File: src/rtl/sram_access_pkg.sv
// Shared definitions for the SRAM access initiator.
//   width_e     : request width encodings (11 is reserved and behaves as a word)
//   state_e     : access sequencing states
//   width_bytes : number of bytes moved for a given width encoding
package sram_access_pkg;

    typedef enum logic [1:0] {
        WIDTH_BYTE = 2'b00,
        WIDTH_HALF = 2'b01,
        WIDTH_WORD = 2'b10
    } width_e;

    typedef enum logic [2:0] {
        IDLE,
        RD_SPLIT,
        RD_WAIT,
        WR_SPLIT,
        ACK
    } state_e;

    function automatic logic [2:0] width_bytes(input logic [1:0] width);
        case (width)
            WIDTH_BYTE: return 3'd1;
            WIDTH_HALF: return 3'd2;
            default:    return 3'd4;
        endcase
    endfunction

endpackage

File: src/rtl/sram_lane_align.sv
// Combinational byte-lane steering for the SRAM access initiator.
//   Store side: st_offset/st_nbytes/st_wdata -> 8-bit lane mask and 64-bit
//               lane data spanning the current word and the next one.
//   Load side : {ld_hi, ld_lo} shifted down by ld_offset bytes, cut to
//               ld_nbytes and sign/zero extended into ld_rdata.
module sram_lane_align
    import sram_access_pkg::*;
(
    input  logic [1:0]  st_offset,
    input  logic [2:0]  st_nbytes,
    input  logic [31:0] st_wdata,
    output logic [7:0]  st_mask,
    output logic [63:0] st_data,
    input  logic [1:0]  ld_offset,
    input  logic [2:0]  ld_nbytes,
    input  logic        ld_signed,
    input  logic [31:0] ld_lo,
    input  logic [31:0] ld_hi,
    output logic [31:0] ld_rdata
);

    logic [3:0]  base_mask;
    logic [31:0] raw;

    always_comb begin
        // NOTE: every output of a combinational block gets a value on every
        // path (here via the case default) so no latch is inferred.
        case (st_nbytes)
            3'd1:    base_mask = 4'b0001;
            3'd2:    base_mask = 4'b0011;
            default: base_mask = 4'b1111;
        endcase
        st_mask = {4'b0000, base_mask} << st_offset;
        st_data = {32'h0, st_wdata} << {st_offset, 3'b000};

        // Bytes above n are discarded below, so junk in the unused lanes of
        // lo/hi never reaches the result.
        raw = 32'({ld_hi, ld_lo} >> {ld_offset, 3'b000});
        case (ld_nbytes)
            3'd1:    ld_rdata = {{24{ld_signed & raw[7]}}, raw[7:0]};
            3'd2:    ld_rdata = {{16{ld_signed & raw[15]}}, raw[15:0]};
            default: ld_rdata = raw;
        endcase
    end

endmodule

File: src/rtl/sram_access_initiator.sv
// Initiator side of a byte-enabled single-port SRAM (1-cycle read latency).
// Turns byte/half/word loads and stores at any byte alignment into one or two
// word accesses.
//   clk, reset_n (sync, active low)
//   req_*  : request from the memory stage (valid/ready handshake)
//   rsp_*  : one-cycle response pulse with extended load data (0 for stores)
//   mem_*  : SRAM word address, write data, per-byte write enables, read data
module sram_access_initiator
    import sram_access_pkg::*;
#(
    parameter int ADDR_WIDTH = 14,
    parameter int DATA_WIDTH = 32
) (
    input  logic                  clk,
    input  logic                  reset_n,
    input  logic                  req_valid,
    output logic                  req_ready,
    input  logic                  req_we,
    input  logic [1:0]            req_width,
    input  logic                  req_signed,
    input  logic [ADDR_WIDTH+1:0] req_byte_addr,
    input  logic [31:0]           req_wdata,
    output logic                  rsp_valid,
    output logic [31:0]           rsp_rdata,
    output logic [ADDR_WIDTH-1:0] mem_addr,
    output logic [31:0]           mem_din,
    output logic [3:0]            mem_write_en,
    input  logic [31:0]           mem_dout
);

    if (DATA_WIDTH != 32) begin : g_bad_data_width
        $error("sram_access_initiator supports DATA_WIDTH = 32 only");
    end

    state_e                state_q, state_d;
    logic [1:0]            off_q;
    logic [2:0]            nbytes_q;
    logic                  signed_q;
    logic                  split_q;
    logic [ADDR_WIDTH-1:0] addr2_q;
    logic [3:0]            be_hi_q;
    logic [31:0]           din_hi_q;
    logic [31:0]           lo_q;
    logic [31:0]           rdata_q;

    logic [1:0]            req_off;
    logic [ADDR_WIDTH-1:0] req_word;
    logic [2:0]            req_nbytes;
    logic                  req_split;
    logic                  fire;
    logic [7:0]            st_mask;
    logic [63:0]           st_data;
    logic [31:0]           ld_lo, ld_hi, ld_rdata;

    assign req_off    = req_byte_addr[1:0];
    assign req_word   = req_byte_addr[ADDR_WIDTH+1:2];
    assign req_nbytes = width_bytes(req_width);
    assign req_split  = ({1'b0, req_off} + req_nbytes) > 3'd4;
    assign fire       = req_valid && req_ready;

    // For a split load the first word was parked in lo_q and the second word
    // is on mem_dout now; an aligned load lives entirely in mem_dout.
    assign ld_lo = split_q ? lo_q : mem_dout;
    assign ld_hi = split_q ? mem_dout : 32'h0;

    sram_lane_align u_lane_align (
        .st_offset (req_off),
        .st_nbytes (req_nbytes),
        .st_wdata  (req_wdata),
        .st_mask   (st_mask),
        .st_data   (st_data),
        .ld_offset (off_q),
        .ld_nbytes (nbytes_q),
        .ld_signed (signed_q),
        .ld_lo     (ld_lo),
        .ld_hi     (ld_hi),
        .ld_rdata  (ld_rdata)
    );

    always_comb begin
        state_d      = state_q;
        req_ready    = 1'b0;
        mem_addr     = '0;
        mem_din      = 32'h0;
        mem_write_en = 4'b0000;
        // While reset is low nothing is accepted or driven, so a pending
        // second write is dropped in the very cycle reset appears.
        if (reset_n) begin
            case (state_q)
                IDLE: begin
                    req_ready = 1'b1;
                    if (req_valid) begin
                        mem_addr = req_word;
                        if (req_we) begin
                            mem_write_en = st_mask[3:0];
                            mem_din      = st_data[31:0];
                            state_d      = req_split ? WR_SPLIT : ACK;
                        end else begin
                            state_d      = req_split ? RD_SPLIT : RD_WAIT;
                        end
                    end
                end
                RD_SPLIT: begin
                    mem_addr = addr2_q;
                    state_d  = RD_WAIT;
                end
                WR_SPLIT: begin
                    mem_addr     = addr2_q;
                    mem_write_en = be_hi_q;
                    mem_din      = din_hi_q;
                    state_d      = ACK;
                end
                default: state_d = IDLE;
            endcase
        end
    end

    // NOTE: state registers use non-blocking assignments so every flop samples
    // values from before the edge, independent of statement order.
    always_ff @(posedge clk) begin
        if (!reset_n) begin
            state_q  <= IDLE;
            off_q    <= 2'b00;
            nbytes_q <= 3'd0;
            signed_q <= 1'b0;
            split_q  <= 1'b0;
            addr2_q  <= '0;
            be_hi_q  <= 4'b0000;
            din_hi_q <= 32'h0;
            lo_q     <= 32'h0;
            rdata_q  <= 32'h0;
        end else begin
            state_q <= state_d;
            if (fire) begin
                off_q    <= req_off;
                nbytes_q <= req_nbytes;
                signed_q <= req_signed;
                split_q  <= req_split;
                addr2_q  <= req_word + ADDR_WIDTH'(1);
                be_hi_q  <= st_mask[7:4];
                din_hi_q <= st_data[63:32];
            end
            if (state_q == RD_SPLIT) lo_q <= mem_dout;
            if (state_q == RD_WAIT)  rdata_q <= ld_rdata;
            if (state_q == ACK)      rdata_q <= 32'h0;
        end
    end

    // The response is decoded from the state register; in RD_WAIT the data is
    // formed straight from mem_dout and is held in rdata_q afterwards.
    assign rsp_valid = (state_q == RD_WAIT) || (state_q == ACK);
    always_comb begin
        case (state_q)
            RD_WAIT: rsp_rdata = ld_rdata;
            ACK:     rsp_rdata = 32'h0;
            default: rsp_rdata = rdata_q;
        endcase
    end

endmodule

File: config.mk
export PLATFORM = asap7
export DESIGN_NAME = sram_access_initiator
export DESIGN_NICKNAME = d
export VERILOG_FILES = /design/src/rtl/sram_access_pkg.sv /design/src/rtl/sram_lane_align.sv /design/src/rtl/sram_access_initiator.sv
export SDC_FILE = /design/constraint.sdc
export NUM_CORES = 1
export LEC_CHECK = 0
export ABC_AREA = 0
export CAP_MARGIN = 20
export CORE_MARGIN = 1
export CORE_UTILIZATION = 50
export CORNER = WC
export CTS_BUF_LIST = BUFx16f_ASAP7_75t_R
export DETAILED_ROUTE_END_ITERATION = 12
export DONT_BUFFER_PORTS = 1
export HOLD_SLACK_MARGIN = 2.0
export PLACE_DENSITY = 0.73
export SYNTH_ARGS = -nofsm -noshare
export SYNTH_HDL_FRONTEND = slang
export SYNTH_HIERARCHICAL = 1
export SYNTH_MINIMUM_KEEP_SIZE = 0
export SYNTH_SLANG_ARGS = --single-unit
File: constraint.sdc
# times in ps, capacitances in fF
create_clock -name clk -period 1500 [get_ports clk]
set_input_delay 75 -clock clk [delete_from_list [all_inputs] [get_ports clk]]
set_output_delay 75 -clock clk [all_outputs]
set_load 0.5 [all_outputs]
==> impl_results.md, run 1 <==
* Ant. Diodes at 0
* Fill cells at 1428
* Routed Antenna Nets at 0
* Worst hold path class: in -> reg
* Number of global-route vias before repair at 8402
* Unrepaired setup endpoints after global routing: no
* H-tree level count at 4
* Clock slew at reported path FFs at 15 ps
* Hold Buf Count CTS at 1
* Element type at the critical path end: primary output
* Final Hold Viols at 0
* Worst-case clock buffer depth at 2
* Max-slew violations at 0
* Post-layout min period at 879 ps
* # nets final at 1141
* Post-CTS Resized at 0
* Core area at 276 um2
* Setup total negative slack at 0 ps
* Switching power at 67.5 uW
* P&R area growth vs syn at -5.88%
* FP Rows at 61
* Crit path max-delay cell type: INVx1
* Total Wirelength at 2.95 mm
* Critical path data required time at 1425 ps
* Final Util at 48.0%
* Syn Area/Cell at 0.113 um2
* Drt first-iter violations at 367
* Via density at 8.19
* WL M2 at 1.09 mm
* Crit path cell chain: INVx2 -> INVx1 -> OA211x2 -> AOI211x1 -> OR3x1 -> OR3x1 -> OA211x2
* Worst path buffer plus inverter count at 2
* Die ar. at 352 um2
* Crit path DAT at 804 ps
* Io pins at 171
* Outcome: complete, no violations
* Final Skew at 6.46 ps
* GRT overflow at 0
* Final Cycle Share at 58.6%
* Most frequent cells in the layout: 134 x INVx1, 123 x DFFHQNx1, 109 x NAND2x1, 106 x OA211x2, 92 x AND2x2
* Final Setup Violations at 0
* Total GRT Usage at 9.92%
* CTS tree: done
* Clock root buffer: BUFx16f
* Synth Instances at 1245
* Die width at 18.8 um
* RePlAce Congestion at 0.594
* Pre-antenna DRT Iters at 4
* Crit-path leading delay family: compound AO/OA/AOI/OAI gates
* Comb power frac at 21.9%
* Clock buffer count from CTS at 17
* Die Span Y at 18.8 um
* Most common cell after layout, fill and taps aside: INVx1
* Reg-to-reg slack, setup at 725 ps
* Final worst setup slack at 621 ps
* Max FO, Critical Path at 42
* Kind of critical path: reg -> out
* CP max stage delay at 162 ps
* Leak at 1.67 uW
* Max rail drop VDD at 1020 uV
* Worst Tran Pin Value at 273 ps
* CP startpoint kind: register
* Design Power at 262 uW
* Via count at 9736
* Max Clk Rate at 1140 MHz
* M4 WL post-DR at 462 um
* Worst skew pair latency at 82 ps
* Pint at 193 uW
* Yosys Warn Count at 33
* Pwr Density at 1980 nW/um2
* Max Cap Viol at 0
* DR DRC count at 0
* Clock power share at 43.6%
* Largest net degree at the start of global routing at 162
* DR WL/cell at 2.48 um
* Synth Cell Area at 141 um2
* Final hold slack at 7.80 ps
* Slew margin rel. at 14.7%
* Sequential power share at 34.4%
* DP HPWL at 2.04 mm
* # port buffers at 0
* Net Sw Frac at 25.7%
* Fraction of final layout cells sized beyond drive strength 1 at 33.6%
* Clock Sinks at 124
* Initial Util at 51.0%
* M3 Routed Length at 1.26 mm
* First-pass GRT wire length at 4.44 mm
* Dpl ws at 731 ps
* Post-CTS Setup Bufs at 0
==> path summary, 6_finish.rpt <==
check | end | cells after the start | from
setup reg to reg | rdata_q[19] | 8 | off_q[0]
hold / removal | off_q[0] | 1 | req_byte_addr[0]
hold reg to reg | addr2_q[3] | 3 | addr2_q[3]
setup / recovery | rsp_rdata[19] | 7 | off_q[0]
==> per-stage QoR <==
step | cells | area, um2
floorplan | 1253 | 141
global placement | 1154 | 125
detailed placement | 1154 | 125
CTS | 1187 | 132
global route | 1189 | 132
finish | 1189 | 132
==> state kept, by name (all words and copies together), names as in the netlist <==
name / flops
din_hi_q: 32
nbytes_q: 3
lo_q: 32
state_q: 3
addr2_q: 14
signed_q: 1
rdata_q: 32
be_hi_q: 4
off_q: 2
split_q: 1
==> routing by layer <==
layer | GRT usage [%] | part of all wire [%]
M6 | 0 | 0
M2 | 23.0 | 37
M3 | 17.2 | 43
M5 | 3.00 | 4.8
M4 | 5.99 | 16
M7 | 0 | 0
==> power groups by stage <==
| stage | clock [uW] | combinational (uW) | sequential, uW |
|---|---|---|---|
| global placement | 0 | 56.9 | 92.2 |
| detailed placement | 0 | 57.2 | 92.2 |
| global route | 118 | 60.4 | 90.5 |
| CTS | 116 | 57.4 | 90.3 |
| floorplan | 0 | 68.9 | 91.3 |
| finish | 114 | 57.5 | 90.3 |
==> final cells by class <==
cell class | count | area (um2) | share of cell area, %
clock buffer | 21 | 6.74 | 5.09
timing repair buffer | 10 | 0.744 | 0.562
sequential | 124 | 36.2 | 27.3
clock inverter | 11 | 0.700 | 0.529
tap | 122 | 3.56 | 2.69
inverter | 136 | 6.07 | 4.58
multi-input combinational | 756 | 78.0 | 58.9
tie | 9 | 0.394 | 0.297
Power figures use the tool's default switching activity.
==> run 2: changes to the inputs <==
clock period = 890 ps   (was 1500 ps; I/O delays follow)
==> impl_results.md, run 2 (synthesized netlist as in run 1, its figures left out) <==
* Fill cells at 1428 (unchanged)
* Via density at 8.04 (was 8.19)
* Max-slew violations at 0 (unchanged)
* DP HPWL at 1.99 mm (was 2.04 mm)
* Ant. Diodes at 0 (unchanged)
* # port buffers at 0 (unchanged)
* M4 WL post-DR at 433 um (was 462 um)
* Max Clk Rate at 1330 MHz
* Final hold slack at 5.01 ps (was 7.80 ps)
* DR DRC count at 0 (unchanged)
* M3 Routed Length at 1.31 mm (was 1.26 mm)
* Die ar. at 352 um2 (unchanged)
* Reg-to-reg slack, setup at 221 ps (was 725 ps)
* Element type at the critical path end: primary output (unchanged)
* Critical path data required time at 846 ps (was 1425 ps)
* Crit path max-delay cell type: BUFx3 (was INVx1)
* Initial Util at 51.0% (unchanged)
* Fraction of final layout cells sized beyond drive strength 1 at 36.6% (was 33.6%)
* Clock Sinks at 124 (unchanged)
* Pre-antenna DRT Iters at 4 (unchanged)
* Max rail drop VDD at 1680 uV (was 1020 uV)
* Core area at 276 um2 (unchanged)
* Routed Antenna Nets at 0 (unchanged)
* Total GRT Usage at 10.3% (was 9.92%)
* RePlAce Congestion at 0.569 (was 0.594)
* GRT overflow at 0 (unchanged)
* Clock slew at reported path FFs at 15 ps (about the same)
* Worst hold path class: in -> reg (unchanged)
* First-pass GRT wire length at 4.62 mm (was 4.44 mm)
* Max Cap Viol at 0 (unchanged)
* CP startpoint kind: register (unchanged)
* Outcome: complete, no violations (unchanged)
* P&R area growth vs syn at -3.95% (was -5.88%)
* Slew margin rel. at 21.9% (was 14.7%)
* Most frequent cells in the layout: 132 x INVx1, 123 x DFFHQNx1, 109 x NAND2x1, 106 x OA211x2, 92 x AND2x2 (was 134 x INVx1, 123 x DFFHQNx1, 109 x NAND2x1, 106 x OA211x2, 92 x AND2x2)
* Most common cell after layout, fill and taps aside: INVx1 (unchanged)
* Clock buffer count from CTS at 17 (unchanged)
* Crit path cell chain: INVx3 -> BUFx3 -> NAND2x1 -> OA21x2 -> INVx1 -> OA211x2 -> AOI211x1 -> OR3x1 -> OR3x1 -> OA211x2 (was INVx2 -> INVx1 -> OA211x2 -> AOI211x1 -> OR3x1 -> OR3x1 -> OA211x2)
* # nets final at 1193 (was 1141)
* R2R depth at 11 (was 8)
* Crit Reg-Reg Endpoint: rdata_q[19] (unchanged)
* Worst r2r src: split_q (was off_q[0])
* Worst-case clock buffer depth at 2 (unchanged)
* WHS Endpoint: state_q[2] (was off_q[0])
* Leak at 1.70 uW (was 1.67 uW)
* Unrepaired setup endpoints after global routing: no (unchanged)
* FP Rows at 61 (unchanged)
* Die Span Y at 18.8 um (unchanged)
* Final Setup Violations at 0 (unchanged)
* Crit path DAT at 709 ps (was 804 ps)
* WL M2 at 1.16 mm (was 1.09 mm)
* Largest net degree at the start of global routing at 130 (was 162)
* Max FO, Critical Path at 50 (was 42)
* Largest registers: din_hi_q x32, lo_q x32, rdata_q x32 (unchanged)
* Die width at 18.8 um (unchanged)
* Final Hold Viols at 0 (unchanged)
* Kind of critical path: reg -> out (unchanged)
* Total Wirelength at 3.05 mm (was 2.95 mm)
* Post-CTS Setup Bufs at 0 (unchanged)
* Worst skew pair latency at 82 ps (about the same)
* Number of global-route vias before repair at 8763 (was 8402)
* Drt first-iter violations at 302 (was 367)
* Via count at 9948 (was 9736)
* Io pins at 171 (unchanged)
* Setup total negative slack at 0 ps (unchanged)
* Final Skew at 7.55 ps (was 6.46 ps)
* Final Cycle Share at 84.7%
* CP max stage delay at 117 ps (was 162 ps)
* CTS tree: done (unchanged)
* DR WL/cell at 2.46 um (was 2.48 um)
* Worst Tran Pin Value at 250 ps (was 273 ps)
* H-tree level count at 4 (unchanged)
* Post-layout min period at 754 ps
* Clock root buffer: BUFx16f (unchanged)
* Pwr Density at 3100 nW/um2 (was 1980 nW/um2)
* Hold path depth at 3 (was 1)
* Worst Hold Launch: req_we (was req_byte_addr[0])
[run 2: worst max-delay path by stage]
stage / startpoint / to
after detailed placement: split_q / rsp_rdata[22]
after global placement: split_q / rsp_rdata[22]
after CTS: split_q / rsp_rdata[22]
final: split_q / rsp_rdata[19]
after floorplan: split_q / rsp_rdata[25]
after global routing: split_q / rsp_rdata[22]
[run 2: critical path: cells and delay by family, from the launching register on]
family / cells / cell delay, ps
DFF: 1 / 96
and+or+nand+nor: 3 / 127
AOI/OAI and AO/OA: 4 / 156
buffers and inverters: 3 / 237
[run 2: metal layers]
metal | up-vias | share of wire (%) | global-route usage [%]
M1 | 3831 | - | -
M2 | 5295 | 38 | 24.8
M3 | 688 | 43 | 18.3
M4 | 132 | 14 | 4.87
M5 | 2 | 4.4 | 2.83
M6 | 0 | 0.098 | 0
M7 | - | 0 | 0
[run 2: stage by stage]
step                      util, %  instances  setup WS [ps]  cell area, um2  power, uW
after global placement       45.3       1156            231             125        250
after detailed placement     45.3       1156            225             125        251
after global routing         49.0       1238            106             135        431
final                        49.0       1238            136             135        419
after CTS                    49.0       1238            139             135        420
after floorplan                 -       1253            255             141        269
[run 2: cell type report]
type,instances,area [um2],area share (%)
clock buffers,17,5.45,4.04
tie cells,9,0.394,0.291
multi-input cells,756,78.0,57.7
flip-flops and latches,124,36.2,26.8
well taps,122,3.56,2.63
inverters,136,6.07,4.49
repair buffers,62,4.67,3.45
clock inverters,12,0.773,0.572
[run 2: report_power, final]
group,leakage [uW],switching [uW],internal [uW]
Sequential,0.328,4.03,147
Clock,0.130,61.3,105
Combinational,1.24,47.7,52.7
Total,1.70,113,304
[run 2: repair_timing]
action / CTS / global route
setup endpoints to repair: 0 / 0
hold buffers: 53 / 0
hold endpoints to repair: 90 / 0
==> run 3: changes to the inputs <==
PLACE_DENSITY = 0.75   (was 0.73)
clock period = 660 ps   (was 890 ps; I/O delays follow)
==> impl_results.md, run 3 (synthesized netlist as in run 1, its figures left out) <==
* Most common cell after layout, fill and taps aside: INVx1 (unchanged)
* # port buffers at 0 (unchanged)
* Die width at 18.8 um (unchanged)
* Core area at 276 um2 (unchanged)
* Worst-case clock buffer depth at 2 (unchanged)
* Max FO, Critical Path at 45 (was 50)
* Leak at 1.76 uW (was 1.70 uW)
* Max rail drop VDD at 2830 uV (was 1680 uV)
* DR DRC count at 0 (unchanged)
* Dpl ws at 57.6 ps (was 225 ps)
* Drt first-iter violations at 295 (was 302)
* Setup total negative slack at 0 ps (unchanged)
* Die ar. at 352 um2 (unchanged)
* CP endpoint: rsp_rdata[28] (was rsp_rdata[19])
* Final worst setup slack at 21.1 ps (was 136 ps)
* Hold path depth at 2 (was 3)
* CTS tree: done (unchanged)
* Kind of critical path: reg -> out (unchanged)
* # nets final at 1223 (was 1193)
* Final Util at 50.0% (was 49.0%)
* P&R area growth vs syn at -1.95% (was -3.95%)
* Io pins at 171 (unchanged)
* Routed Antenna Nets at 0 (unchanged)
* Final hold slack at 3.78 ps (was 5.01 ps)
* Max Clk Rate at 1570 MHz
* Fin cells at 1271 (was 1238)
* Total GRT Usage at 10.8% (was 10.3%)
* Final Hold Viols at 0 (unchanged)
* Worst r2r src: off_q[1] (was split_q)
* RePlAce Congestion at 0.575 (was 0.569)
* Final Setup Violations at 0 (unchanged)
* Final Cycle Share at 96.8%
* CP startpoint kind: register (unchanged)
* Most frequent cells in the layout: 136 x INVx1, 123 x DFFHQNx1, 109 x NAND2x1, 106 x OA211x2, 92 x AND2x2 (was 132 x INVx1, 123 x DFFHQNx1, 109 x NAND2x1, 106 x OA211x2, 92 x AND2x2)
* M2 usage at 25.0% (was 24.8%)
* Final Skew at 7.89 ps (was 7.55 ps)
* H-tree level count at 4 (unchanged)
* Clock root buffer: BUFx16f (unchanged)
* Unrepaired setup endpoints after global routing: no (unchanged)
* GRT busiest layer: M2 (unchanged)
* Pwr Density at 4180 nW/um2 (was 3100 nW/um2)
* Critical path origin: off_q[1] (was split_q)
* Crit Reg-Reg Endpoint: rdata_q[28] (was rdata_q[19])
* DP HPWL at 2.04 mm (was 1.99 mm)
* Crit path DAT at 606 ps (was 709 ps)
* GRT overflow at 0 (unchanged)
* Pre-antenna DRT Iters at 4 (unchanged)
* Initial Util at 51.0% (unchanged)
* Via density at 8.05 (was 8.04)
* Outcome: complete, no violations (unchanged)
* Die Span Y at 18.8 um (unchanged)
* Element type at the critical path end: primary output (unchanged)
* Post-layout min period at 639 ps
* Placed instance count at 1161 (was 1156)
* DR WL/cell at 2.51 um (was 2.46 um)
* Worst skew pair latency at 84 ps (was 82 ps)
* Ant. Diodes at 0 (unchanged)
* Worst hold path class: in -> reg (unchanged)
* FP Rows at 61 (unchanged)
* Via count at 10200 (was 9948)
* Number of global-route vias before repair at 8835 (was 8763)
* Fill cells at 1423 (was 1428)
* Critical path data required time at 627 ps (was 846 ps)
* Worst Tran Pin Value at 251 ps (was 250 ps)
* Fraction of final layout cells sized beyond drive strength 1 at 38.1% (was 36.6%)
* Largest net degree at the start of global routing at 88 (was 130)
* Slew margin rel. at 21.5% (was 21.9%)
* M3 usage at 19.9% (was 18.3%)
* GR Util M4 at 5.41% (was 4.87%)
* Clock Sinks at 124 (unchanged)
* Total Wirelength at 3.19 mm (was 3.05 mm)
* Largest registers: din_hi_q x32, lo_q x32, rdata_q x32 (unchanged)
* Reg-to-reg slack, setup at 95 ps (was 221 ps)
* Max Cap Viol at 0 (unchanged)
* Clock slew at reported path FFs at 16 ps (was 15 ps)
* First-pass GRT wire length at 4.77 mm (was 4.62 mm)
* R2R depth at 9 (was 11)
* Max-slew violations at 0 (unchanged)
* Clock buffer count from CTS at 17 (unchanged)
## run 3: layout make-up
cell class                 instances  area, um2  area share [%]
inverter                         136       6.08            4.41
clock buffer                      18       5.77            4.19
multi-input combinational        756       78.0            56.6
timing repair buffer              91       7.09            5.14
timing repair inverter             1     0.0583          0.0423
clock inverter                    14      0.773           0.560
tap                              122       3.56            2.58
tie                                9      0.394           0.285
sequential                       124       36.2            26.2
## run 3: worst min-delay path by stage
stage	startpoint	endpoint	slack, ps
after CTS	mem_dout[26]	lo_q[26]	2
after floorplan	req_width[1]	nbytes_q[2]	46
after global placement	req_signed	signed_q	46
after detailed placement	req_signed	signed_q	47
after global routing	mem_dout[18]	lo_q[18]	2
final	mem_dout[3]	lo_q[3]	4
## run 3: report_power, final
part / leakage (uW) / total, uW / switching [uW] / internal (uW)
Combinational: 1.30 / 141 / 67.3 / 72.8
Sequential: 0.328 / 204 / 5.51 / 198
Clock: 0.136 / 231 / 81.5 / 149
Total: 1.76 / 576 / 154 / 420
## run 3: through the flow
stage	cell area, um2	total power (uW)
finish	138	576
floorplan	141	361
detailed placement	125	339
global placement	125	338
global route	138	593
CTS	137	577
## run 3: critical path: stages, from the launching register on
cell and delay (ps):
DFFHQNx1 83, INVx3 64, BUFx6f 71, AND2x2 54
AOI21x1 28, AOI211x1 48, OR3x1 53, OR3x1 44
OA211x2 62
## run 3: what timing repair did
action / CTS / global route
endpoints found under the hold margin: 115 / 3
pin swaps: 1 / 0
endpoints found under the setup margin: 16 / 16
hold buffers: 71 / 3
setup buffers: 1 / 2
gates cloned: 0 / 1
## run 3: routing by layer
| layer | wire length (um) | vias to the layer above | part of all wire [%] |
|---|---|---|---|
| M7 | 0 | - | 0 |
| M5 | 123 | 0 | 3.9 |
| M1 | - | 3894 | - |
| M4 | 448 | 125 | 14 |
| M2 | 1200 | 5480 | 38 |
| M3 | 1420 | 732 | 44 |
| M6 | 0 | 0 | 0 |
